<file path="src/rtl/return_reducer.sv">
// Gathers one word per child channel in any order, then reduces the round
// (sum modulo 2^WIDTH or XOR fold) into a registered result with valid/ready.
module return_reducer #(
    parameter int unsigned WIDTH    = 5,
    parameter int unsigned CHANNELS = 2,
    parameter int unsigned MODE     = 0
) (
    input  logic                      _clock,
    input  logic                      _reset,
    input  logic [CHANNELS*WIDTH-1:0] in_data,
    input  logic [CHANNELS-1:0]       in_valid,
    output logic [CHANNELS-1:0]       in_ready,
    output logic [WIDTH-1:0]          return_data,
    output logic                      return_carry,
    output logic                      return_parity,
    output logic                      return_valid,
    input  logic                      return_ready
);

    localparam int unsigned SUM_W = WIDTH + $clog2(CHANNELS) + 1;

    typedef enum logic [1:0] {COLLECT, COMBINE, OUTPUT} state_t;

    state_t                    state;
    state_t                    state_next;
    logic [CHANNELS-1:0]       captured;
    logic [CHANNELS*WIDTH-1:0] held;
    logic [CHANNELS-1:0]       take;
    logic [SUM_W-1:0]          sum_c;
    logic [WIDTH-1:0]          fold_c;
    logic [WIDTH-1:0]          result_c;
    logic                      carry_c;

    // Only uncaptured channels are offered ready, and never while in reset.
    always_comb begin
        in_ready = '0;
        if (state == COLLECT && !_reset) begin
            in_ready = ~captured;
        end
        take = in_valid & in_ready;
    end

    always_comb begin
        state_next = state;
        case (state)
            COLLECT: if (&captured)   state_next = COMBINE;
            COMBINE:                  state_next = OUTPUT;
            OUTPUT:  if (return_ready) state_next = COLLECT;
            default:                  state_next = COLLECT;
        endcase
    end

    // Sum is wide enough that no overflow is lost before the carry fold.
    always_comb begin
        sum_c  = '0;
        fold_c = '0;
        for (int k = 0; k < int'(CHANNELS); k++) begin
            sum_c  = sum_c + SUM_W'(held[k*WIDTH +: WIDTH]);
            fold_c = fold_c ^ held[k*WIDTH +: WIDTH];
        end
        result_c = (MODE == 0) ? sum_c[WIDTH-1:0] : fold_c;
        carry_c  = (MODE == 0) ? |sum_c[SUM_W-1:WIDTH] : 1'b0;
    end

    always_ff @(posedge _clock) begin
        if (_reset) begin
            state         <= COLLECT;
            captured      <= '0;
            return_data   <= '0;
            return_carry  <= 1'b0;
            return_parity <= 1'b0;
            return_valid  <= 1'b0;
        end else begin
            state        <= state_next;
            return_valid <= (state_next == OUTPUT);
            case (state)
                COLLECT: begin
                    for (int k = 0; k < int'(CHANNELS); k++) begin
                        if (take[k]) begin
                            held[k*WIDTH +: WIDTH] <= in_data[k*WIDTH +: WIDTH];
                        end
                    end
                    captured <= captured | take;
                end
                COMBINE: begin
                    return_data   <= result_c;
                    return_carry  <= carry_c;
                    return_parity <= ^result_c;
                end
                OUTPUT: begin
                    if (return_ready) begin
                        captured <= '0;
                    end
                end
                default: ;
            endcase
        end
    end

endmodule
</file>
<file path="config.mk">
export PLATFORM = ihp-sg13g2
export DESIGN_NAME = return_reducer
export DESIGN_NICKNAME = d
export VERILOG_FILES = /design/src/rtl/return_reducer.sv
export SDC_FILE = /design/constraint.sdc
export NUM_CORES = 1
export LEC_CHECK = 0
export BUFFER_PORTS_ARGS = -buffer_cell sg13g2_buf_2
export CAP_MARGIN = 20
export CORE_MARGIN = 30
export CORE_UTILIZATION = 48
export DETAILED_ROUTE_END_ITERATION = 8
export PLACE_DENSITY_LB_ADDON = 0.05
export SLEW_MARGIN = 10
export SYNTH_ARGS = -nofsm -noshare
export SYNTH_HDL_FRONTEND = slang
export SYNTH_SLANG_ARGS = --single-unit
</file>
<file path="constraint.sdc">
create_clock -name _clock -period 1.4 [get_ports _clock]
set_clock_uncertainty 0.05 [all_clocks]
set_input_delay 0 -clock _clock [delete_from_list [all_inputs] [get_ports _clock]]
set_output_delay 0 -clock _clock [all_outputs]
set_load 0.005 [all_outputs]
</file>
# Word-level counts from Yosys, hierarchy flattened
# Index checks and enable logic that the tools add are counted.
# Widths: inputs -> output; s select.
# op_classes
n_addsub,1
n_mul,0
div_mod_pow,0
order_cmp,0
eq_ne,4
n_shift,0
muxes,6
n_bitwise,4
reduce_logical,10
# op_table
cell,count
$mux 2,4
$add 5x5->6,1
$pmux 2 s3,1
$reduce_and 3->1,2
$reduce_xor 5->1,1
$eq 2x2->1 const B,2
$pmux 2 s2,1
$reduce_and 2->1,2
$and 2x2->2,1
$eq 2x1->1 const B,1
$logic_not 2->1,1
$ne 2x2->1 const B,1
$not 2->2,1
$or 2x2->2,1
$reduce_bool 2->1,1
$reduce_or 2->1,1
$logic_and 1x1->1,1
$logic_not 1->1,1
$not 1->1,1
# word_totals
regBits,22
latchBits,0
ramBits,0
romBits,0
in_bits,15
output_inout_bits,10
elab_cells,33
memories,0

# Depth between registers and ports, before layout
# Gate-level depths: netlist of run 1.
# depth
ltp_word,6
ltp_mapped,7
ltp_nobuf,7

# Least setup slack after synthesis of run 1
# No wires, ideal clock.
# synth_timing
path_kind,flip-flop to flip-flop
from,reg held[5]
to,reg return_parity
setup_time_ns,0.127
arrival_ns,0.949
path_slack_ns,0.274
stages_incl_launch_ff,8
cell_sequence,dfrbpq_1 -> a21oi_2 -> o21ai_1 -> a21o_2 -> a21oi_2 -> xnor2_1 -> xnor2_1 -> o21ai_1
# synth_via
elab_chain_cells,2
# synth_lines
element,line_no,text
start: declaration,27,logic [CHANNELS*WIDTH-1:0] held;
start signal: indexed assignment,80,held[k*WIDTH +: WIDTH] <= in_data[k*WIDTH +: WIDTH];
$add 5x5->6,58,sum_c = sum_c + SUM_W'(held[k*WIDTH +: WIDTH]);
$reduce_xor 5->1,88,return_parity <= ^result_c;
end signal: assignment,88,
end: declaration,15,"output logic return_parity,"
# Every way passes these cells.
# A chain may end at the register's enable or synchronous reset.

# Worst setup path in the final report of run 1
# Same ends and word-level chain as after synthesis.

==> metrics, run 1 <==
crit-path cells=a21oi_2 > o21ai_1 > a21o_2 > a21oi_2 > xnor2_1 > xnor2_1 > o21ai_1; Port Buffers=24; Pint=~1200 µW; WHS Path Cells=5; Final Hold Violating Endpoints=0; largest family of logic cells by synthesized area=simple AND/OR/NAND/NOR gates; Buf/Inv on CP=0; Reg-to-Reg Start=held[5]$_DFFE_PP_; commonest non-fill, non-tap cell in the layout=buf_2; multiplexer share of the synthesized area=0.0933; Post CTS Setup Buffer Count=0; XOR/XNOR Fraction of Synth Area=0.0961; total I/O pin count=25; Avg Cell Area, Syn=around 18 µm²; # DRC=0; switching part of the total=0.235; Max Transition Viols Final=0; max cap viols=0; Initial DRC Count=45; Synth Register Bits=21; R2R Setup Slk=0.15 ns; post-synth design cell area=1960 µm²; TritonRoute pass-1 iters=4; Post-DRT Antenna Nets=0; Tot GR Track Use=0.0354; CP max stage delay=0.25 ns; post-synthesis simple-gate area fraction=0.165; RSZ-0062 raised after global routing=false; DIE HEIGHT=roughly 120 µm; row count=16; Core ar.=3830 µm²; Max Clk Rate=803 MHz; routed vias/inst=slightly below 5; via count=859; sequential cell area=1030 µm²; global placement routability congestion=roughly 0.50; Slew headroom=0.908; Slowest-stage cell, CP=dfrbpq_1; sequential element share of the synthesized area=0.524; Worst Setup SP=held[5]$_DFFE_PP_; worst-skew pair later-pin latency=0.19 ns; die area=15400 µm²; Clk pwr share=0.126; Compound-Gate Fraction of Synth Area=0.0989; Place WS=between 0.15 and 0.2 ns; Setup TNS Final=0 ns; clk sinks=21; Antenna diodes=0; Layout Nets=188; Seq pwr share=0.619; fillcell total=199; Largest delay share family, worst path=compound AO/OA/AOI/OAI gates; worst hold path class=input pin to register; r2r endpoint=return_parity$_SDFFE_PP0P_; die width=124 µm; total congestion overflow=0; R2R depth=7; fraction of layout cells with a size suffix above 1=0.201; crit share post-route=0.889; peak supply drop=approximately 4.6 mV; CP arrival=1.26 ns; number of distinct library cells after synthesis=22; Pleak=0.0917 µW; Gate power share=0.255; Detail Placement HPWL=3050 µm; CP max FO=6; Pwr per Cell Area=619 nW/µm²; H-Tree Depth=2; final setup fails=0; Worst setup EP type=register; WHS=0.0420 ns; Finished Cell Area=2590 µm²; Clock transition at path regs=0.06 ns; Area growth, synth to finish=31.9%; most frequent cells in the layout=buf_2 (29), dfrbpq_1 (21), tiehi (21), nor2_1 (17), dlygate4sd3_1 (12); Detailed Route WL=3810 µm; Tmin final=roughly 1.2 ns; max-fanout violation count=0; CTS tree=done; Clock Path Buffers=2; Syn Inst Count=109; vias in the first global route=922; CTS buffer count=5; Startpoint Class=register; sw power=376 µW; Area after DPL=2330 µm²; Tightest Pin Transition=approximately 0.23 ns; n_taps=0; starting density of the core=0.512; Synth Flop Type=dfrbpq_1; Required @ worst endpoint=~1.4 ns; YS warnings=1; Layout Utilization=0.676; worst setup path endpoint=return_parity$_SDFFE_PP0P_; WL/cell=about 22 µm; footprint of the multi-input gates=slightly below 900 µm²; status=finished clean; largest net degree at the start of global routing=9; first-pass GRT wire length=~6000 µm; WP depth=7; final setup margin=0.155 ns; critical path class=register to register; initial antenna violation count=0; root buffer cell=buf_2
==> metrics by stage <==
stage          instances  total power (µW)
2_1_floorplan        129              1290
3_3_place_gp         154              1380
3_5_place_dp         154              1400
4_1_cts              174              1610
5_1_grt              174              1690
6_report             174              1600
==> power groups by stage <==
stage | logic, µW | clock network (µW) | registers, µW
2_1_floorplan | 310 | 0 | 985
3_3_place_gp | 380 | 0 | 999
3_5_place_dp | 389 | 0 | 1010
4_1_cts | 411 | 211 | 992
5_1_grt | 452 | 239 | 999
6_report | 409 | 201 | 991
==> worst register-to-register path, stage by stage (launching register included) <==
cell and delay, ns:
dfrbpq_1 0.25, a21oi_2 0.08, o21ai_1 0.17, a21o_2 0.18
a21oi_2 0.06, xnor2_1 0.12, xnor2_1 0.11, o21ai_1 0.08
==> cell families (layout without fill, tap and decap cells) <==
kind of cell | count (synthesis) | in the layout
compound gates | 19 | 19
simple gates | 39 | 39
mux | 10 | 10
other cells | 1 | 21
xor+xnor | 13 | 13
flops | 21 | 21
buf+inv | 6 | 51
==> worst min-delay path by stage <==
stage,start,endpoint
after floorplan,_reset,in_ready[0]
after global placement,_reset,state[0]$_SDFF_PP0_
after detailed placement,_reset,state[0]$_SDFF_PP0_
after CTS,in_valid[0],captured[0]$_SDFFE_PP0P_
after global routing,in_valid[1],captured[1]$_SDFFE_PP0P_
final,in_valid[0],captured[0]$_SDFFE_PP0P_
==> synth_stat cells, types with 2 or more instances <==
library cell	number	share of area
dfrbpq_1	21	0.52
nor2_1	17	0.063
a21oi_1	11	0.051
xnor2_1	10	0.074
mux2_1	9	0.083
nand2_1	7	0.026
inv_1	4	0.011
nand3_1	4	0.018
o21ai_1	4	0.018
and2_1	3	0.014
nor4_1	3	0.017
xor2_1	3	0.022
a21oi_2	2	0.015
nand2b_1	2	0.0092
or2_2	2	0.011
==> flip-flops by register name, indices dropped and copies added, names as in the netlist <==
signal	cells
held	10
return_data	5
captured	2
return_carry	1
return_parity	1
return_valid	1
state	1
==> timing repair <==
item	in CTS	in global routing
resized for setup	0	0
hold buffers	12	0
endpoints found under the hold margin	12	0
==> cell type report <==
type	instances	share of cell area
Multi-Input combinational cell	81	0.343
Tie cell	21	0.0589
Clock inverter	3	0.00631
Clock buffer	5	0.0175
Inverter	4	0.00841
Timing Repair Buffer	39	0.168
Sequential cell	21	0.397
==> per-layer routing <==
metal   vias up  track usage  routed length, µm
Metal4        0            0                 50
Metal2      361       0.0957               2180
Metal5        -            0                  0
Metal3        8       0.0511               1580
Metal1      490            -                  -
Power figures use the tool's default switching activity.
==> inputs of run 2 (changes only) <==
- RECOVER_POWER: unset -> 25
==> run 2 against run 1 <==
Against the previous run: total power is 0.19% lower; cell count did not move; setup slack barely moved; wire length shrank 0.45%; flip-flop and latch count is the same; register-to-register slack about the same; die area is the same; final area fell by 0.49%; core utilization down 0.33 points; first-iteration DRC count is 2.2% lower; largest power group unchanged.
==> metrics, run 2 (synthesis results as in run 1) <==
final setup fails=0; commonest non-fill, non-tap cell in the layout=buf_2; Core ar.=approximately 3800 µm²; Worst Setup SP=held[5]$_DFFE_PP_; Worst setup EP type=register; worst-skew pair later-pin latency=0.19 ns; Gate power share=0.254; die area=approximately 15000 µm²; CP arrival=1.26 ns; row count=16; sw power=approximately 380 µW; Area growth, synth to finish=31.2%; Metal4 Use GR=0; first-pass GRT wire length=5980 µm; Detailed Route WL=3790 µm; Post-DRT Antenna Nets=0; n_taps=0; Finished Cell Area=roughly 2600 µm²; WL/cell=21.8 µm; global routing's busiest layer=Metal2; via count=856; max reg flops=10; Clock Path Buffers=2; worst hold path class=input pin to register; CTS buffer count=5; Pleak=just over 0.09 µW; Antenna diodes=0; vias in the first global route=between 900 and 1000; Clk pwr share=0.126; Port Buffers=24; die width=124 µm; Layout Nets=approximately 190; Pint=roughly 1200 µW; Tmin final=approximately 1.2 ns; fraction of layout cells with a size suffix above 1=0.161; Startpoint Class=register; Metal3 Use GR=0.0511; Area after DPL=2330 µm²; starting density of the core=0.512; crit share post-route=0.890; Max Transition Viols Final=0; # DRC=0; CP max FO=6; CTS tree=done; routed vias/inst=4.92; Metal2 usage=0.0957; Tot GR Track Use=0.0354; DIE HEIGHT=124 µm; Clock transition at path regs=roughly 0.060 ns; Reg with most FFs=held; total I/O pin count=25; R2R depth=7; Final Hold Violating Endpoints=0; most frequent cells in the layout=buf_2 (22), dfrbpq_1 (21), tiehi (21), nor2_1 (17), dlygate4sd3_1 (12); Reg-to-Reg Start=held[5]$_DFFE_PP_; r2r endpoint=return_parity$_SDFFE_PP0P_; peak supply drop=4.61 mV; clk sinks=21; status=finished clean; root buffer cell=buf_2; Setup TNS Final=0 ns; TritonRoute pass-1 iters=4; Slew headroom=0.908; Max Clk Rate=803 MHz; top flop regs=held x10, return_data x5, captured x2; WHS Path Cells=5; Detail Placement HPWL=3050 µm; H-Tree Depth=2; global placement routability congestion=roughly 0.5; Tightest Pin Transition=0.231 ns; hold endpoint=captured[0]$_SDFFE_PP0P_; max-fanout violation count=0; Pwr per Cell Area=620 nW/µm²; critical path class=register to register; initial antenna violation count=0; hold_sp=in_valid[0]; max cap viols=0; largest net degree at the start of global routing=9; R2R Setup Slk=between 0.15 and 0.2 ns; Initial DRC Count=44; total congestion overflow=0; Required @ worst endpoint=1.42 ns; RSZ-0062 raised after global routing=false; post-CTS resize count=0; Seq pwr share=0.620; switching part of the total=0.235
run 2: changes by cell type in the layout (fill, tap and decap cells not counted):
| cell | change |
|---|---|
| buf_1 | +7 |
| buf_2 | -7 |
run 2: worst max-delay path, cell delays in order (launching register included):
cell and delay [ns]:
dfrbpq_1 0.25, a21oi_2 0.08, o21ai_1 0.17, a21o_2 0.18, a21oi_2 0.06, xnor2_1 0.12
xnor2_1 0.11, o21ai_1 0.08
run 2: timing repair:
action | 4_1_cts | 5_1_grt
setup buffers | 0 | 0
hold endpoints to repair | 12 | 0
hold buffers | 12 | 0
run 2: cell type report:
type	count	area, µm²
clock inverter	3	16.3
multi-input combinational	81	889
clock buffer	5	45.4
timing repair buffer	39	423
tie	21	152
sequential	21	1030
inverter	4	21.8
fill	203	1260
run 2: worst max path at each step:
| stage | depth (start not counted) | end | slack (ns) |
|---|---|---|---|
| final | 7 | return_parity$_SDFFE_PP0P_ | 0.15 |
| after global routing | 7 | return_parity$_SDFFE_PP0P_ | 0.03 |
| after CTS | 7 | return_parity$_SDFFE_PP0P_ | 0.15 |
| after detailed placement | 7 | return_parity$_SDFFE_PP0P_ | 0.18 |
| after global placement | 7 | return_parity$_SDFFE_PP0P_ | 0.22 |
| after floorplan | 7 | return_parity$_SDFFE_PP0P_ | 0.27 |
run 2: power by group through the flow:
stage / clock network (µW) / logic [µW] / registers, µW
6_report: 201 / 406 / 991
5_1_grt: 239 / 449 / 999
4_1_cts: 211 / 411 / 992
3_5_place_dp: 0 / 389 / 1010
3_3_place_gp: 0 / 380 / 999
2_1_floorplan: 0 / 310 / 985
run 2: per-layer routing:
layer	share of wire	wire length [µm]
Metal5	0	0
Metal4	0.013	50
Metal3	0.41	1570
Metal2	0.57	2170
run 2: per-stage QoR:
stage	hold WS, ns	utilization	power, µW	cells	setup WS (ns)
2_1_floorplan	-0.0165	-	1290	129	0.274
3_3_place_gp	0.122	0.608	1380	154	0.220
3_5_place_dp	0.132	0.608	1400	154	0.179
4_1_cts	0.0255	0.676	1610	174	0.152
5_1_grt	0.0449	0.672	1690	174	0.0313
6_report	0.0420	0.672	1600	174	0.155
==> inputs of run 3 (changes only) <==
- PLACE_DENSITY: unset -> 0.73
- PLACE_DENSITY_LB_ADDON: 0.05 -> unset
==> run 3 against run 2 <==
Against the previous run: first-iteration DRC count is 20% lower; clock-buffer cell count stayed put; maximum frequency is 1.6% lower; core utilization is 0.14 points lower; register-to-register slack worse by 0.02 ns; critical endpoint unchanged.
==> metrics, run 3 (synthesis results as in run 1) <==
status=finished clean; root buffer cell=buf_2; largest net degree at the start of global routing=9; commonest non-fill, non-tap cell in the layout=buf_2; clk sinks=21; initial antenna violation count=0; Required @ worst endpoint=1.41 ns; Layout Utilization=0.671; Detail Placement HPWL=2760 µm; critical path class=register to register; starting density of the core=0.512; DIE HEIGHT=124 µm; Detailed Route WL=3490 µm; worst hold path class=input pin to register; total congestion overflow=0; CP arrival=1.28 ns; Slew headroom=0.901; CTS tree=done; Clock Path Buffers=2; worst-skew pair later-pin latency=around 0.19 ns; Tmin final=1.27 ns; max-fanout violation count=0; final setup fails=0; Buf/Inv on CP=0; post-CTS resize count=0; max reg flops=10; Final Hold Violating Endpoints=0; Max Clk Rate=790 MHz; CP max FO=6; Max Transition Viols Final=0; Gate power share=0.249; peak supply drop=6.07 mV; sequential cell area=a little over 1000 µm²; H-Tree Depth=2; Slowest-stage cell, CP=dfrbpq_1; crit-path cells=a21oi_2 > o21ai_1 > a21o_2 > a21oi_2 > xnor2_1 > xnor2_1 > o21ai_1; Initial DRC Count=35; CTS buffer count=5; max cap viols=0; Seq pwr share=0.620; Tightest Pin Transition=0.247 ns; Area growth, synth to finish=31.0%; Pint=1220 µW; fillcell total=193; most frequent cells in the layout=buf_2 (23), dfrbpq_1 (21), tiehi (21), nor2_1 (17), dlygate4sd3_1 (12); first-pass GRT wire length=5630 µm; Clock transition at path regs=0.07 ns; Pleak=0.0942 µW; n_taps=0; routed vias/inst=4.89; Port Buffers=24; Antenna diodes=0; via count=846; TritonRoute pass-1 iters=6; CP max stage delay=0.26 ns; Setup TNS Final=0 ns; Layout Nets=about 190; global placement routability congestion=0.521; row count=16; WL Metal4=approximately 60 µm; Pwr per Cell Area=618 nW/µm²; # DRC=0; switching part of the total=0.231; WL/cell=20.2 µm; Largest delay share family, worst path=compound AO/OA/AOI/OAI gates; Reg with most FFs=held; crit share post-route=0.904; RSZ-0062 raised after global routing=false; Metal3 WL=1470 µm; top flop regs=held x10, return_data x5, captured x2; total I/O pin count=25; die area=~15000 µm²; fraction of layout cells with a size suffix above 1=0.168; Startpoint Class=register; footprint of the multi-input gates=889 µm²; Worst setup EP type=register; vias in the first global route=between 800 and 900; Post-DRT Antenna Nets=0; die width=124 µm; Core ar.=3830 µm²; Metal2 Wirelength=1960 µm; WHS=0.0234 ns; sw power=367 µW; Tot GR Track Use=0.0339; Clk pwr share=0.131
==> run 3: changes by cell type in the layout (fill, tap and decap cells not counted), sizes merged <==
cell | before | now
buf | 32 | 31
==> run 3: cell type report <==
cell class	instances	area share
tie	21	0.0593
sequential	21	0.400
multi-input combinational	81	0.346
inverter	4	0.00847
timing repair buffer	38	0.162
clock inverter	3	0.00635
clock buffer	5	0.0176
==> run 3: power by group through the flow <==
stage	Combinational, µW	Sequential, µW	Clock [µW]
5_1_grt	444	995	247
2_1_floorplan	310	985	0
4_1_cts	402	987	219
3_5_place_dp	381	1000	0
3_3_place_gp	378	996	0
6_report	395	986	208
==> run 3: per-layer routing <==
| metal | global-route usage | vias up | share of wire |
|---|---|---|---|
| Metal1 | - | 489 | - |
| Metal4 | 0 | 0 | 0.017 |
| Metal2 | 0.0902 | 345 | 0.56 |
| Metal5 | 0 | - | 0 |
| Metal3 | 0.0500 | 12 | 0.42 |
==> run 3: worst paths after layout <==
path,from,to,slack (ns),depth (start not counted)
worst max-delay path,held[5]$_DFFE_PP_,return_parity$_SDFFE_PP0P_,0.13,7
worst min-delay path,in_valid[1],captured[1]$_SDFFE_PP0P_,0.02,5
worst max register to register,held[5]$_DFFE_PP_,return_parity$_SDFFE_PP0P_,0.13,7
worst min register to register,return_carry$_SDFFE_PP0P_,return_carry$_SDFFE_PP0P_,0.25,2
==> run 3: stage by stage <==
stage	setup WS [ns]	std cells	total power [µW]	instance area, µm²
3_3_place_gp	0.227	153	1370	2330
3_5_place_dp	0.160	153	1380	2330
4_1_cts	0.131	173	1610	2580
6_report	0.134	173	1590	2570
5_1_grt	0.0514	173	1690	2570
2_1_floorplan	0.274	129	1290	2110
==> run 3: tightest hold or removal path, delay by kind of cell <==
kind	cells	cell delay, ns
AOI/OAI and AO/OA	2	0.11
and+or+nand+nor	2	0.07
buffers and inverters	1	0.06
==> run 3: what timing repair did <==
item,in CTS,in global routing
hold buffers,12,0
setup buffers,0,0
endpoints found under the hold margin,13,0
